$ cat src/rtl/seq_detect_param.sv
// rtl/seq_detect_param.sv - parametrised serial-pattern detector with saturating match count
//
// Purpose: shifts qualified serial bits into a PAT_W-deep history and compares it against
// a runtime-loaded pattern. It supports overlapping or non-overlapping detection.
//
// Ports:
//   clock       in   rising-edge clock
//   reset       in   synchronous active-high reset
//   load        in   latch pattern_in, clear history/fill/count
//   pattern_in  in   [PAT_W-1:0] pattern, first bit in the MSB
//   overlap     in   1 = overlapping detection, 0 = non-overlapping
//   A           in   serial data bit
//   A_valid     in   A is consumed when high
//   match       out  one-cycle detection pulse (registered)
//   Z           out  [CNT_W-1:0] saturating detection count (registered)
//   state       out  [1:0] 00 IDLE, 01 FILL, 10 ARMED (registered)
module seq_detect_param #(
    parameter int PAT_W = 4,
    parameter int CNT_W = 2
) (
    input  logic             clock,
    input  logic             reset,
    input  logic             load,
    input  logic [PAT_W-1:0] pattern_in,
    input  logic             overlap,
    input  logic             A,
    input  logic             A_valid,
    output logic             match,
    output logic [CNT_W-1:0] Z,
    output logic [1:0]       state
);

    localparam int FW = $clog2(PAT_W + 1);
    localparam logic [FW-1:0] FULL = FW'(PAT_W);

    typedef enum logic [1:0] {
        S_IDLE  = 2'b00,
        S_FILL  = 2'b01,
        S_ARMED = 2'b10
    } state_t;

    state_t           state_q;
    logic [PAT_W-1:0] pat_q;
    logic [PAT_W-1:0] hist_q;
    logic [FW-1:0]    fill_q;
    logic [CNT_W-1:0] z_q;
    logic             match_q;

    logic [PAT_W-1:0] hist_d;
    logic [FW-1:0]    fill_d;
    logic             sample;
    logic             detect;

    always_comb begin
        hist_d = {hist_q[PAT_W-2:0], A};
        fill_d = (fill_q == FULL) ? FULL : fill_q + 1'b1;
        // A load on the same edge wins and discards the sample.
        sample = A_valid && !load && (state_q != S_IDLE);
        detect = sample && (fill_d == FULL) && (hist_d == pat_q);
    end

    always_ff @(posedge clock) begin
        if (reset) begin
            state_q <= S_IDLE;
            pat_q   <= '0;
            hist_q  <= '0;
            fill_q  <= '0;
            z_q     <= '0;
            match_q <= 1'b0;
        end else if (load) begin
            state_q <= S_FILL;
            pat_q   <= pattern_in;
            hist_q  <= '0;
            fill_q  <= '0;
            z_q     <= '0;
            match_q <= 1'b0;
        end else begin
            match_q <= detect;
            if (sample) begin
                hist_q <= hist_d;
                if (detect && (z_q != '1)) begin
                    z_q <= z_q + 1'b1;
                end
                // Non-overlap restarts the fill so the next hit needs PAT_W fresh bits.
                if (detect && !overlap) begin
                    fill_q  <= '0;
                    state_q <= S_FILL;
                end else begin
                    fill_q  <= fill_d;
                    state_q <= (fill_d == FULL) ? S_ARMED : S_FILL;
                end
            end
        end
    end

    assign match = match_q;
    assign Z     = z_q;
    assign state = state_q;

endmodule
$ cat config.mk
export PLATFORM = asap7
export DESIGN_NAME = seq_detect_param
export DESIGN_NICKNAME = d
export VERILOG_FILES = /design/src/rtl/seq_detect_param.sv
export SDC_FILE = /design/constraint.sdc
export NUM_CORES = 1
export LEC_CHECK = 0
export BUFFER_PORTS_ARGS = -buffer_cell BUFx2_ASAP7_75t_R
export CAP_MARGIN = 20
export CELL_PAD_IN_SITES_DETAIL_PLACEMENT = 0
export CELL_PAD_IN_SITES_GLOBAL_PLACEMENT = 2
export CORE_MARGIN = 2
export CORE_UTILIZATION = 32
export CORNER = BC
export CTS_CLUSTER_DIAMETER = 10
export DETAILED_ROUTE_END_ITERATION = 12
export PLACE_DENSITY = 0.74
export SLEW_MARGIN = 15
export SYNTH_ARGS = -nofsm -noshare
export SYNTH_HDL_FRONTEND = slang
export SYNTH_SLANG_ARGS = --single-unit
$ cat constraint.sdc
# times in ps, capacitances in fF
create_clock -name clock -period 160 [get_ports clock]
set_input_delay 32 -clock clock [delete_from_list [all_inputs] [get_ports clock]]
set_output_delay 32 -clock clock [all_outputs]
set_load 3 [all_outputs]
Word level (Yosys, flattened, before mapping)
Index checks and enable logic that the tools add are counted.

Add/sub/neg operators: 2. Eq/ne operators: 4. Reductions and logical operators: 12. Multiplexer cells: 6.

Operators with widths (number): $eq A3 B3 Y1 const B (2); $logic_and A1 B1 Y1 (6); $mux W3 (2); $eq A4 B4 Y1 (1); $mux W2 (2); $reduce_bool A2 Y1 (2); $add A3 B1 Y3 const B (1); $add A2 B1 Y2 const B (1); $logic_not A1 Y1 (2); $mux W1 (2); $ne A2 B2 Y1 const B (1); $reduce_and A2 Y1 (1); $reduce_or A2 Y1 (1).

Bits in registers: 15. Bits of input ports: 10. Output and inout bits: 5. Logic and storage cells: 31.

Longest topological paths before layout
Gate-level depths: netlist of the first run.

Depth in word-level cells: 9. Depth in mapped cells: 5. Depth with buffers taken out: 4.

Least setup slack after synthesis of the first run
No wires, ideal clock.

Kind: register to register. Start point: register pat_q[1]. End point: register z_q[0], in the netlist Z[0]. Cell stages (with the launch flop): 5. Library setup time: 15.2 ps. Arrival time: 138.3 ps. Setup slack: 6.5 ps. Period minus slack after synthesis: 153.5 ps. Required time: 144.8 ps. Path buffers: 0. Cells stage by stage: DFFHQNx1 XOR2x1 OR4x1 AOI211x1 OA211x2.

Longest elaborated chain between the ends: 4.

RTL lines: start, declared (line 43) `logic [PAT_W-1:0] pat_q;`; start signal, assigned (line 72) `pat_q <= pattern_in;`; $eq A4 B4 Y1 (line 59) `detect = sample && (fill_d == FULL) && (hist_d == pat_q);`; $logic_and A1 B1 Y1 (line 59); $logic_and A1 B1 Y1 (line 81) `if (detect && (z_q != '1)) begin`; $reduce_and A2 Y1 (no line); end signal, assigned (line 82) `z_q <= z_q + 1'b1;`; end, declared (line 46) `logic [CNT_W-1:0] z_q;`.

Every way passes these cells. A chain may end at the register's enable or synchronous reset.

Worst setup path after layout of the first run
Start point: register hist_q[0]. End point: register state_q[0], in the netlist state[0].

Longest elaborated chain between the ends: 6.

RTL lines: start, declared (line 44) `logic [PAT_W-1:0] hist_q;`; start signal, assigned (line 80) `hist_q <= hist_d;`; $eq A4 B4 Y1 (line 59); $logic_and A1 B1 Y1 (line 59); $logic_and A1 B1 Y1 (line 85) `if (detect && !overlap) begin`; $mux W2 (line 85); $mux W1 (line 79) `if (sample) begin`; $mux W1 (line 70) `end else if (load) begin`; end signal, assigned (line 90) `state_q <= (fill_d == FULL) ? S_ARMED : S_FILL;`; end, declared (line 42) `state_t state_q;`.

Every way passes these cells. The select of a mux whose other input is x is not followed.

==> impl_summary.log, run 1 <==
[metrics] Reg power frac: 48.1%
[metrics] buffer type at the clock tree root: BUFx2_ASAP7_75t_R
[metrics] number of instances in the synthesized netlist: 83
[metrics] Area growth syn-to-layout: 26.8%
[metrics] Power Density: 22100 nW/um^2
[metrics] wire length of the first global-routing pass: 344 um
[metrics] First DRT Iteration DRCs: 23
[metrics] Overall Global Routing Usage: 2.78%
[metrics] peak ir drop on the vdd network: 10.6 mV
[metrics] clock-pin transition on the worst setup and hold timing paths: 21 ps
[metrics] part of the power in combinational logic: 14.2%
[metrics] Setup crit end kind: flop
[metrics] post-detailed-route via-to-cell ratio: 5.21
[metrics] mean instance size in the synthesized netlist: 0.134 um^2
[metrics] clock tree from TritonCTS: built
[metrics] Initial Utilization: 33.5%
[metrics] later-pin clock latency in the skew report: 32 ps
[metrics] largest net degree at the start of global routing: 11
[metrics] source of the worst hold timing path: reset
[metrics] Power Internal: 0.236 mW
[metrics] number of slew-limit violations in the final report: 0
[metrics] CTS HTree Levels: 1
[metrics] Clock Skews: 1.86 ps
[metrics] global-route congestion overflow total: 0
[metrics] Sw Ratio: 24.2%
[metrics] count of antenna diodes in the layout: 0
[metrics] Worst Reg2Reg Path Length in Cells: 4
[metrics] endpoints failing setup: 0
[metrics] die height: 9.88 um
[metrics] routed via count: 760
[metrics] number of buffers added by the clock tree synthesis step: 3
[metrics] sinks on the clock net: 15
[metrics] vias in the first global route: 701
[metrics] Remaining DRCs: 0
[metrics] Cell Area, Synth: 11.1 um^2
[metrics] most used cells in the layout excluding fill and tap cells: 17 x BUFx2_ASAP7_75t_R, 15 x DFFHQNx1_ASAP7_75t_R, 14 x INVx1_ASAP7_75t_R, 8 x OA211x2_ASAP7_75t_R, 7 x NAND2x1_ASAP7_75t_R
[metrics] GRT Max-Usage Layer: M2
[metrics] largest fanout on the critical path: 3
[metrics] die area: 97.7 um^2
[metrics] gpl congestion: 0.480
[metrics] most common cell after layout, fill and taps aside: BUFx2_ASAP7_75t_R
[metrics] post-route setup TNS: 0 ps
[metrics] final core utilization: 42.5%
[metrics] Reg2Reg Setup Slack: 6 ps
[metrics] worst max-slew margin expressed relative to the limit: 87.5%
[metrics] number of max-cap violations: 0
[metrics] worst hold path depth: 2
[metrics] capture endpoint of the worst hold path: state[0]$_SDFFE_PP0P_
[metrics] number of flip-flops and latches in the synthesized netlist: 15
[metrics] detailed-routing iteration count for the pre-antenna-repair pass: 2
[metrics] Hold Fails Final Rpt: 0
[metrics] Final period util: 96.4%
[metrics] worst reg2reg path startpoint: hist_q[0]$_SDFFE_PP0P_
[metrics] M2 usage in global routing: 6.53%
[metrics] class of the worst hold path: primary input to flop
[metrics] number of warning messages in the yosys log: 1
[metrics] critical path required time: 183 ps
[metrics] maximum clock insertion buffer count: 2
[metrics] count of buffers from port buffering: 14
[metrics] final net count: 115
[metrics] slew of the pin with the lowest slew margin: 40.0 ps
[metrics] Die X-Extent: 9.88 um
[metrics] data arrival time of the worst path: 177 ps
[metrics] row cnt: 21
[metrics] clock network fraction of total power: 37.7%
[metrics] part of the Yosys area used for sequential elements: 39.5%
[metrics] layout cell share with drive strength beyond 1: 43.3%
[metrics] number of nets still failing antenna checks after routing: 0
[metrics] fill cell instance count of the final layout: 184
[metrics] # hold bufs at CTS: 0
[metrics] Std-Cell Core Area: 33.1 um^2
[metrics] # Post-CTS Setup Buffers: 0
[metrics] run status: completed
[metrics] synth unique cells: 23
[metrics] Detailed Place HPWL: 175 um
[metrics] max frequency: 6480 MHz
[metrics] Setup crit start kind: flop
[metrics] count of instances resized after the clock tree is built: 0
[metrics] routed length per placed instance: 1.52 um
[metrics] Setup CP Type: flop to flop
[metrics] net switching power of the design: 0.0752 mW
[metrics] Period minus WS final: 154 ps
[metrics] static leakage: 8.37 nW
[metrics] Post-Synthesis Net Count: 93
[metrics] M3 Use GR: 4.52%
[metrics] I/O pin count: 15
[metrics] RSZ-0062 raised after global routing: false
[metrics] overall routed net length: 222 um
[metrics] capture instance of the worst register-to-register path: state[0]$_SDFFE_PP0P_
[metrics] Global Route M4 Usage: 1.31%
## worst max-delay path, cell delays in order (launching register included)
cell and delay [ps]:
DFFHQNx1_ASAP7_75t_R 44, XOR2x1_ASAP7_75t_R 21, OR4x1_ASAP7_75t_R 35, OA221x2_ASAP7_75t_R 33
AOI211x1_ASAP7_75t_R 11
## area by class of cell
type,count,area (um^2),area share [%]
clock buffers,4,0.452,3.22
flip-flops and latches,15,4.37,31.1
inverters,14,0.612,4.36
multi-input cells,52,5.93,42.2
repair buffers,19,1.46,10.4
well taps,42,1.22,8.71
## metrics by stage
stage	hold WS (ps)	cell area [um^2]	worst slack (ps)	power [mW]	cells
2_1_floorplan	27.3	11.1	6.51	0.186	83
3_3_place_gp	43.4	13.6	4.46	0.200	142
3_5_place_dp	43.5	13.6	2.93	0.200	142
4_1_cts	5.62	14.1	4.38	0.315	146
5_1_grt	5.78	14.1	1.50	0.320	146
6_report	6.25	14.1	5.69	0.311	146
## cell usage after synthesis
master                number  area share [%]
NOR2x1_ASAP7_75t_R         3             2.4
OA21x2_ASAP7_75t_R         2             1.8
AND2x2_ASAP7_75t_R         5             3.9
DFFHQNx1_ASAP7_75t_R      15              39
XOR2x1_ASAP7_75t_R         1             1.6
AOI211x1_ASAP7_75t_R       3             4.7
XOR2x2_ASAP7_75t_R         2             2.9
AO21x1_ASAP7_75t_R         4             3.2
NAND2x1_ASAP7_75t_R        7             5.5
BUFx2_ASAP7_75t_R          1            0.66
OR3x1_ASAP7_75t_R          3             2.4
XNOR2x1_ASAP7_75t_R        1             1.6
OR2x2_ASAP7_75t_R          1            0.79
AO211x2_ASAP7_75t_R        1             2.1
AO32x1_ASAP7_75t_R         1             1.1
OA211x2_ASAP7_75t_R        8             8.4
BUFx3_ASAP7_75t_R          1            0.79
XNOR2x2_ASAP7_75t_R        2             2.9
INVx1_ASAP7_75t_R         14             5.5
OA221x2_ASAP7_75t_R        1             2.1
OR5x1_ASAP7_75t_R          2             2.1
OR4x1_ASAP7_75t_R          1            0.92
AND3x1_ASAP7_75t_R         4             3.2
## cell families (layout without fill, tap and decap cells)
family          after synthesis  in the layout  synth area share [%]
simple gates                 26             26                  21.2
flops                        15             15                  39.5
xor+xnor                      6              6                  8.95
buf+inv                      16             37                  6.97
compound gates               20             20                  23.4
## state kept, by name, indices dropped and copies added, names as in the netlist
signal and cells:
hist_q 3, fill_q 3, state 2, pat_q 4, match 1, Z 2
## worst max path at each step
| stage | cells after the start | start | endpoint | slack (ps) |
|---|---|---|---|---|
| 2_1_floorplan | 4 | pat_q[1]$_SDFFE_PP0P_ | Z[0]$_SDFFE_PP0P_ | 7 |
| 3_3_place_gp | 4 | hist_q[0]$_SDFFE_PP0P_ | Z[0]$_SDFFE_PP0P_ | 4 |
| 3_5_place_dp | 4 | hist_q[2]$_SDFFE_PP0P_ | Z[0]$_SDFFE_PP0P_ | 3 |
| 4_1_cts | 4 | hist_q[0]$_SDFFE_PP0P_ | state[0]$_SDFFE_PP0P_ | 4 |
| 5_1_grt | 4 | pat_q[3]$_SDFFE_PP0P_ | state[0]$_SDFFE_PP0P_ | 1 |
| 6_report | 4 | hist_q[0]$_SDFFE_PP0P_ | state[0]$_SDFFE_PP0P_ | 6 |
## metal layers
layer | vias up | wire length, um
M4 | 11 | 17
M6 | 0 | 0
M3 | 32 | 94
M7 | - | 0
M5 | 0 | 10
M2 | 396 | 99
M1 | 321 | -
## power groups by stage
stage                     clock network, mW  registers (mW)  logic, mW
after floorplan                           0           0.155     0.0313
after global placement                    0           0.155     0.0444
after detailed placement                  0           0.155     0.0444
after CTS                             0.120           0.150     0.0446
after global routing                  0.123           0.150     0.0463
final                                 0.117           0.150     0.0443
Power figures use the tool's default switching activity.
==> run 2, diff against run 1 <==
--- a/config.mk
+++ b/config.mk
@@ -14,7 +14,7 @@
 export CORNER = BC
 export CTS_CLUSTER_DIAMETER = 10
 export DETAILED_ROUTE_END_ITERATION = 12
-export PLACE_DENSITY = 0.74
+export PLACE_DENSITY_LB_ADDON = 0.1
 export SLEW_MARGIN = 15
 export SYNTH_ARGS = -nofsm -noshare
 export SYNTH_HDL_FRONTEND = slang
==> run 2 against run 1 <==
Design area grew 0.62%. Global-route usage down 0.13 points. Register-to-register slack about the same. Setup slack got worse by 1.1 ps. Critical path depth unchanged. Clock skew is 0.52 ps higher. Critical path type unchanged. Largest power group unchanged.
==> impl_summary.log, run 2 (synthesis gave the netlist of run 1 again) <==
[metrics] run status: completed
[metrics] vias in the first global route: 734 (+4.7%)
[metrics] clock tree from TritonCTS: built
[metrics] Detailed Place HPWL: 172 um (-2.1%)
[metrics] number of buffers added by the clock tree synthesis step: 3 (unchanged)
[metrics] final core utilization: 42.8% (+0.26 points)
[metrics] I/O pin count: 15 (unchanged)
[metrics] post-route setup TNS: 0 ps (unchanged)
[metrics] count of buffers from port buffering: 14 (unchanged)
[metrics] row cnt: 21 (unchanged)
[metrics] delay of the slowest critical-path stage: 44 ps (about the same)
[metrics] largest fanout on the critical path: 3 (unchanged)
[metrics] worst reg2reg path startpoint: pat_q[2]$_SDFFE_PP0P_
[metrics] Hold Fails Final Rpt: 0 (unchanged)
[metrics] static leakage: 8.53 nW (+1.9%)
[metrics] Setup crit start kind: flop
[metrics] number of nets still failing antenna checks after routing: 0 (unchanged)
[metrics] DR WL M3: 83 um (-12%)
[metrics] flip-flop count of the largest register, all copies and words added: 4 (unchanged)
[metrics] class of the worst hold path: primary input to flop
[metrics] # hold bufs at CTS: 0 (unchanged)
[metrics] layout cell share with drive strength beyond 1: 43.8% (+0.54 points)
[metrics] critical path required time: 182 ps (about the same)
[metrics] detailed-routing iteration count for the pre-antenna-repair pass: 2 (unchanged)
[metrics] source of the worst hold timing path: reset
[metrics] later-pin clock latency in the skew report: 32 ps (about the same)
[metrics] register ranked first by flip-flop count: pat_q
[metrics] final net count: 116 (+0.87%)
[metrics] wire length of the first global-routing pass: 334 um (-2.9%)
[metrics] Die X-Extent: 9.88 um (unchanged)
[metrics] gpl congestion: 0.485 (+1.0%)
[metrics] Setup CP Type: flop to flop
[metrics] overall routed net length: 210 um (-5.4%)
[metrics] number of max-cap violations: 0 (unchanged)
[metrics] count of antenna diodes in the layout: 0 (unchanged)
[metrics] Critical Path Start: pat_q[2]$_SDFFE_PP0P_
[metrics] Area growth syn-to-layout: 27.6%
[metrics] most common cell after layout, fill and taps aside: BUFx2_ASAP7_75t_R
[metrics] sinks on the clock net: 15 (unchanged)
[metrics] fill cell instance count of the final layout: 185 (+0.54%)
[metrics] clock-pin transition on the worst setup and hold timing paths: 22 ps (about the same)
[metrics] capture instance of the worst register-to-register path: state[0]$_SDFFE_PP0P_
[metrics] M4 wire len: 18 um (+5.9%)
[metrics] Reg2Reg Setup Slack: 5 ps (about the same)
[metrics] largest net degree at the start of global routing: 11 (unchanged)
[metrics] Power Density: 22000 nW/um^2 (-0.64%)
[metrics] multi-input gate area in the final layout: 5.93 um^2 (unchanged)
[metrics] slew of the pin with the lowest slew margin: 38.4 ps (-1.64 ps)
[metrics] end point of the critical path: state[0]$_SDFFE_PP0P_
[metrics] Worst Reg2Reg Path Length in Cells: 4 (unchanged)
[metrics] peak ir drop on the vdd network: 8.34 mV (-21%)
[metrics] endpoints failing setup: 0 (unchanged)
[metrics] pre-CTS WS: 0.785 ps (-2.14 ps)
[metrics] largest registers ranked by flip-flop count: pat_q: 4 flops, fill_q: 3 flops, hist_q: 3 flops
[metrics] Clock Skews: 2.38 ps (+0.518 ps)
[metrics] CTS HTree Levels: 1 (unchanged)
[metrics] Setup crit end kind: flop
[metrics] post-detailed-route via-to-cell ratio: 5.12 (-1.6%)
[metrics] worst-path cell chain: XOR2x2, OR4x1, OA221x2, AOI211x1
[metrics] most used cells in the layout excluding fill and tap cells: 17 x BUFx2_ASAP7_75t_R, 15 x DFFHQNx1_ASAP7_75t_R, 14 x INVx1_ASAP7_75t_R, 8 x OA211x2_ASAP7_75t_R, 7 x NAND2x1_ASAP7_75t_R
[metrics] cell at the slowest stage of the critical path: DFFHQNx1_ASAP7_75t_R
[metrics] count of instances resized after the clock tree is built: 0 (unchanged)
[metrics] data arrival time of the worst path: 178 ps (about the same)
[metrics] Routed M2 length: 98 um (-1.0%)
[metrics] buffer type at the clock tree root: BUFx2_ASAP7_75t_R
[metrics] worst setup slack after layout: 4.54 ps (-1.15 ps)
[metrics] total power: 0.311 mW (about the same)
[metrics] Initial Utilization: 33.5% (unchanged)
[metrics] Final period util: 97.2% (+0.72 points)
[metrics] die area: 97.7 um^2 (unchanged)
[metrics] Remaining DRCs: 0 (unchanged)
[metrics] Std-Cell Core Area: 33.1 um^2 (unchanged)
[metrics] global-route congestion overflow total: 0 (unchanged)
[metrics] die height: 9.88 um (unchanged)
[metrics] max frequency: 6430 MHz (-0.74%)
[metrics] RSZ-0062 raised after global routing: false
[metrics] worst max-slew margin expressed relative to the limit: 88.0% (+0.51 points)
[metrics] Overall Global Routing Usage: 2.65% (-0.13 points)
[metrics] First DRT Iteration DRCs: 17 (-26%)
[metrics] routed via count: 753 (-0.92%)
[metrics] routed length per placed instance: 1.43 um (-6.0%)
[metrics] register cell area after layout: 4.37 um^2 (unchanged)
[metrics] number of slew-limit violations in the final report: 0 (unchanged)
[metrics] Period minus WS final: 155 ps (+1.15 ps)
[metrics] maximum clock insertion buffer count: 2 (unchanged)
## run 2: cell types whose count changed in the layout (fill, tap and decap cells not counted), sizes merged
| cell | change |
|---|---|
| BUF | +1 |
## run 2: area by class of cell
type / count / share of cell area [%]
Multi-Input combinational cell: 52 / 42.0
Inverter: 14 / 4.33
Sequential cell: 15 / 30.9
Timing Repair Buffer: 20 / 10.9
Tap cell: 42 / 8.66
Clock buffer: 4 / 3.20
## run 2: power by group
group	leakage [nW]	total (mW)	internal (mW)	switching (mW)
Clock	0.359	0.117	0.0674	0.0501
Combinational	5.73	0.0440	0.0233	0.0207
Sequential	2.44	0.150	0.145	0.00430
Total	8.53	0.311	0.236	0.0751
## run 2: repair_timing
item | 4_1_cts | 5_1_grt
hold endpoints to repair | 0 | 0
endpoints found under the setup margin | 0 | 3
setup buffers | 0 | 1
## run 2: worst min path at each step
stage	to	slack [ps]	depth (start not counted)
global route	state[0]$_SDFFE_PP0P_	7	2
global placement	state[0]$_SDFFE_PP0P_	44	2
CTS	state[0]$_SDFFE_PP0P_	7	2
detailed placement	state[0]$_SDFFE_PP0P_	44	2
floorplan	state[0]$_SDFFE_PP0P_	27	1
finish	state[0]$_SDFFE_PP0P_	7	2
## run 2: worst max-delay path, delay by kind of cell, from the launching register on
kind	cells	cell delay [ps]
AOI/OAI and AO/OA	2	43
xor gates and xnor gates	1	23
DFF	1	44
and+or+nand+nor	1	34
## run 2: metrics by stage
stage	hold slack, ps	std cells	area [um^2]
floorplan	27.3	83	11.1
finish	6.84	147	14.1
global placement	43.6	142	13.6
CTS	6.99	146	14.1
detailed placement	43.8	142	13.6
global route	6.82	147	14.1
## run 2: per-layer routing
metal,vias to the layer above,part of all wire [%],GRT usage (%)
M1,323,-,-
M2,391,47,6.11
M3,31,40,4.31
M4,8,8.6,1.52
M5,0,4.3,1.17
M6,0,0,0
M7,-,0,0
==> run 3, diff against run 2 <==
--- a/config.mk
+++ b/config.mk
@@ -5,6 +5,7 @@
 export SDC_FILE = /design/constraint.sdc
 export NUM_CORES = 1
 export LEC_CHECK = 0
+export ABC_AREA = 1
 export BUFFER_PORTS_ARGS = -buffer_cell BUFx2_ASAP7_75t_R
 export CAP_MARGIN = 20
 export CELL_PAD_IN_SITES_DETAIL_PLACEMENT = 0
==> run 3 against run 2 <==
Clock power fell by 34%. Setup slack better by 10 ps. Sequential share of layout area fell by 1.8 points. Total power decreased by 11%. Global-route usage fell by 0.098 points. Maximum frequency rose by 6.8%. Non-clock buffer count unchanged. Synthesized cell count rose by 8.4%. Sequential cell count unchanged. Register-to-register slack improved by 10 ps. Wire length is 9.5% lower. Clock skew down 0.36 ps.
==> impl_summary.log, run 3 <==
[metrics] run status: completed
[metrics] vias in the first global route: 757 (+3.1%)
[metrics] Die X-Extent: 10.1 um (+2.4%)
[metrics] die height: 10.1 um (+2.4%)
[metrics] largest fanout on the critical path: 4 (+1)
[metrics] number of slew-limit violations in the final report: 0 (unchanged)
[metrics] count of antenna diodes in the layout: 0 (unchanged)
[metrics] cell family contributing the most delay on the critical path: simple AND/OR/NAND/NOR gates
[metrics] peak ir drop on the vdd network: 3.45 mV (-59%)
[metrics] detailed-routing iteration count for the pre-antenna-repair pass: 2 (unchanged)
[metrics] clock tree from TritonCTS: built
[metrics] CTS HTree Levels: 1 (unchanged)
[metrics] Hold Fails Final Rpt: 0 (unchanged)
[metrics] Setup crit start kind: flop
[metrics] synth unique cells: 20 (-13%)
[metrics] critical path required time: 184 ps (+2 ps)
[metrics] data arrival time of the worst path: 169 ps (-8 ps)
[metrics] Initial Utilization: 33.4% (-0.11 points)
[metrics] Clock Skews: 2.03 ps (-0.357 ps)
[metrics] die area: 102 um^2 (+4.9%)
[metrics] asr flop ratio synth: 0% (unchanged)
[metrics] gpl congestion: 0.492 (+1.4%)
[metrics] Period minus WS final: 146 ps (-9.96 ps)
[metrics] post-detailed-route via-to-cell ratio: 4.66 (-9.0%)
[metrics] top-count cell post-synth: NAND2x1_ASAP7_75t_R
[metrics] worst-path cell chain: NAND3x1, AOI21x1, NAND2x2, NOR3x1, NOR2x2
[metrics] Setup crit end kind: flop
[metrics] Area growth syn-to-layout: 25.3%
[metrics] most common cell after layout, fill and taps aside: BUFx2_ASAP7_75t_R
[metrics] routed length per placed instance: 1.21 um (-15%)
[metrics] register ranked first by flip-flop count: pat_q
[metrics] overall routed net length: 190 um (-9.5%)
[metrics] mean instance size in the synthesized netlist: 0.133 um^2 (-0.14%)
[metrics] wire length of the first global-routing pass: 323 um (-3.3%)
[metrics] row cnt: 22 (+4.8%)
[metrics] endpoints failing setup: 0 (unchanged)
[metrics] global-route congestion overflow total: 0 (unchanged)
[metrics] Remaining DRCs: 0 (unchanged)
[metrics] clock-pin transition on the worst setup and hold timing paths: 19 ps (-3 ps)
[metrics] post-synthesis cell type with the largest combined area: DFFHQNx1_ASAP7_75t_R
[metrics] count of placed standard cells in the final layout, fillers left out: 157 (+6.8%)
[metrics] largest net degree at the start of global routing: 11 (unchanged)
[metrics] maximum clock insertion buffer count: 2 (unchanged)
[metrics] Post-Synthesis Net Count: 100 (+7.5%)
[metrics] Setup CP Type: flop to flop
[metrics] post-route setup TNS: 0 ps (unchanged)
[metrics] number of max-cap violations: 0 (unchanged)
[metrics] count of buffers from port buffering: 14 (unchanged)
[metrics] later-pin clock latency in the skew report: 31 ps (about the same)
[metrics] fill cell instance count of the final layout: 198 (+7.0%)
[metrics] Cell Area, Synth: 12.0 um^2 (+8.3%)
[metrics] static leakage: 9.37 nW (+9.9%)
[metrics] most area-consuming cells after synthesis: DFFHQNx1_ASAP7_75t_R 36%, NAND2x1_ASAP7_75t_R 12%, OA211x2_ASAP7_75t_R 7.8%
[metrics] final net count: 124 (+6.9%)
[metrics] Std-Cell Core Area: 35.9 um^2 (+8.6%)
[metrics] First DRT Iteration DRCs: 6 (-11)
[metrics] area share of the largest cell type after synthesis: 36.5% (-3.0 points)
[metrics] most frequent cells after synthesis: 16 x NAND2x1_ASAP7_75t_R, 15 x DFFHQNx1_ASAP7_75t_R, 12 x INVx1_ASAP7_75t_R
[metrics] layout cell share with drive strength beyond 1: 41.6% (-2.2 points)
[metrics] Overall Global Routing Usage: 2.55% (-0.098 points)
[metrics] worst max-slew margin expressed relative to the limit: 82.6% (-5.5 points)
[metrics] # hold bufs at CTS: 0 (unchanged)
[metrics] Detailed Place HPWL: 164 um (-4.1%)
[metrics] count of instances resized after the clock tree is built: 0 (unchanged)
[metrics] number of buffers added by the clock tree synthesis step: 3 (unchanged)
[metrics] Buf+Inv Stages, Crit Path: 0 (unchanged)
[metrics] cell at the slowest stage of the critical path: DFFHQNx1_ASAP7_75t_R
[metrics] number of warning messages in the yosys log: 1 (unchanged)
[metrics] # Post-CTS Setup Buffers: 0 (unchanged)
[metrics] flip-flop count of the largest register, all copies and words added: 4 (unchanged)
[metrics] # placed instances: 153 (+7.7%)
[metrics] number of nets still failing antenna checks after routing: 0 (unchanged)
[metrics] routed via count: 732 (-2.8%)
[metrics] number of instances in the synthesized netlist: 90 (+8.4%)
[metrics] number of flip-flops and latches in the synthesized netlist: 15 (unchanged)
[metrics] class of the worst hold path: primary input to flop
[metrics] I/O pin count: 15 (unchanged)
[metrics] delay of the slowest critical-path stage: 50 ps (+6 ps)
[metrics] Power Density: 18300 nW/um^2 (-17%)
[metrics] Final period util: 90.9% (-6.2 points)
[metrics] RSZ-0062 raised after global routing: false
[metrics] max frequency: 6870 MHz (+6.8%)
[metrics] part of the Yosys area used for sequential elements: 36.5% (-3.0 points)
[metrics] most used cells in the layout excluding fill and tap cells: 18 x BUFx2_ASAP7_75t_R, 16 x NAND2x1_ASAP7_75t_R, 15 x DFFHQNx1_ASAP7_75t_R, 12 x INVx1_ASAP7_75t_R
[metrics] sinks on the clock net: 15 (unchanged)
[metrics] slew of the pin with the lowest slew margin: 55.8 ps (+17.5 ps)
[metrics] buffer type at the clock tree root: BUFx2_ASAP7_75t_R
[metrics] most common flop cell mapped by yosys: DFFHQNx1_ASAP7_75t_R
[metrics] largest registers ranked by flip-flop count: pat_q: 4 flops, fill_q: 3 flops, hist_q: 3 flops
run 3: cell types whose count changed after synthesis, sizes merged, moves of 2 or more:
cell	before	now
NAND2	7	18
OR3	3	0
XOR2	3	5
NOR2	3	10
OR5	2	0
AOI211	3	0
AND3	4	0
AOI21	0	5
OAI21	0	3
AND2	5	0
AO21	4	2
run 3: kinds of logic after synthesis:
logic type / count (synthesis) / synth area share (%)
buffers and inverters: 16 / 7.41
XOR/XNOR: 9 / 12.4
flip-flops: 15 / 36.5
AND/OR/NAND/NOR: 30 / 25.0
AO/OA/AOI/OAI: 20 / 18.7
run 3: path summary, 6_finish.rpt:
kind                               start               endpoint  slack (ps)  depth (start not counted)
hold / removal                     reset  state[0]$_SDFFE_PP0P_           6                          2
setup reg to reg  fill_q[1]$_SDFFE_PP0P_      Z[0]$_SDFFE_PP0P_          14                          5
setup / recovery  fill_q[1]$_SDFFE_PP0P_      Z[0]$_SDFFE_PP0P_          14                          5
hold reg to reg        Z[1]$_SDFFE_PP0P_      Z[1]$_SDFFE_PP0P_          36                          1
run 3: final cells by class:
class	instances	area [um^2]	share of cell area [%]
multi-input combinational	59	6.74	44.8
sequential	15	4.37	29.1
timing repair buffer	20	1.60	10.7
tap	44	1.28	8.54
inverter	15	0.744	4.95
clock buffer	4	0.292	1.94
run 3: through the flow:
step	power [mW]	utilization (%)	instance area [um^2]	worst slack, ps	hold WS (ps)
global route	0.285	41.8	15.0	7.30	4.52
CTS	0.279	41.8	15.0	14.5	4.90
floorplan	0.192	-	12.0	8.82	26.7
detailed placement	0.203	41.0	14.7	9.43	36.2
global placement	0.203	41.0	14.7	9.67	36.1
finish	0.275	41.8	15.0	14.5	5.86
run 3: power by group:
group / internal [mW] / switching [mW]
logic: 0.0254 / 0.0218
clock network: 0.0333 / 0.0445
registers: 0.145 / 0.00548
run 3: routing by layer:
metal | routed length (um) | vias to the layer above | track usage [%]
M7 | 0 | - | 0
M4 | 21 | 11 | 1.89
M6 | 0 | 0 | 0
M5 | 12 | 0 | 1.53
M1 | - | 325 | -
M2 | 76 | 370 | 4.79
M3 | 80 | 26 | 4.45
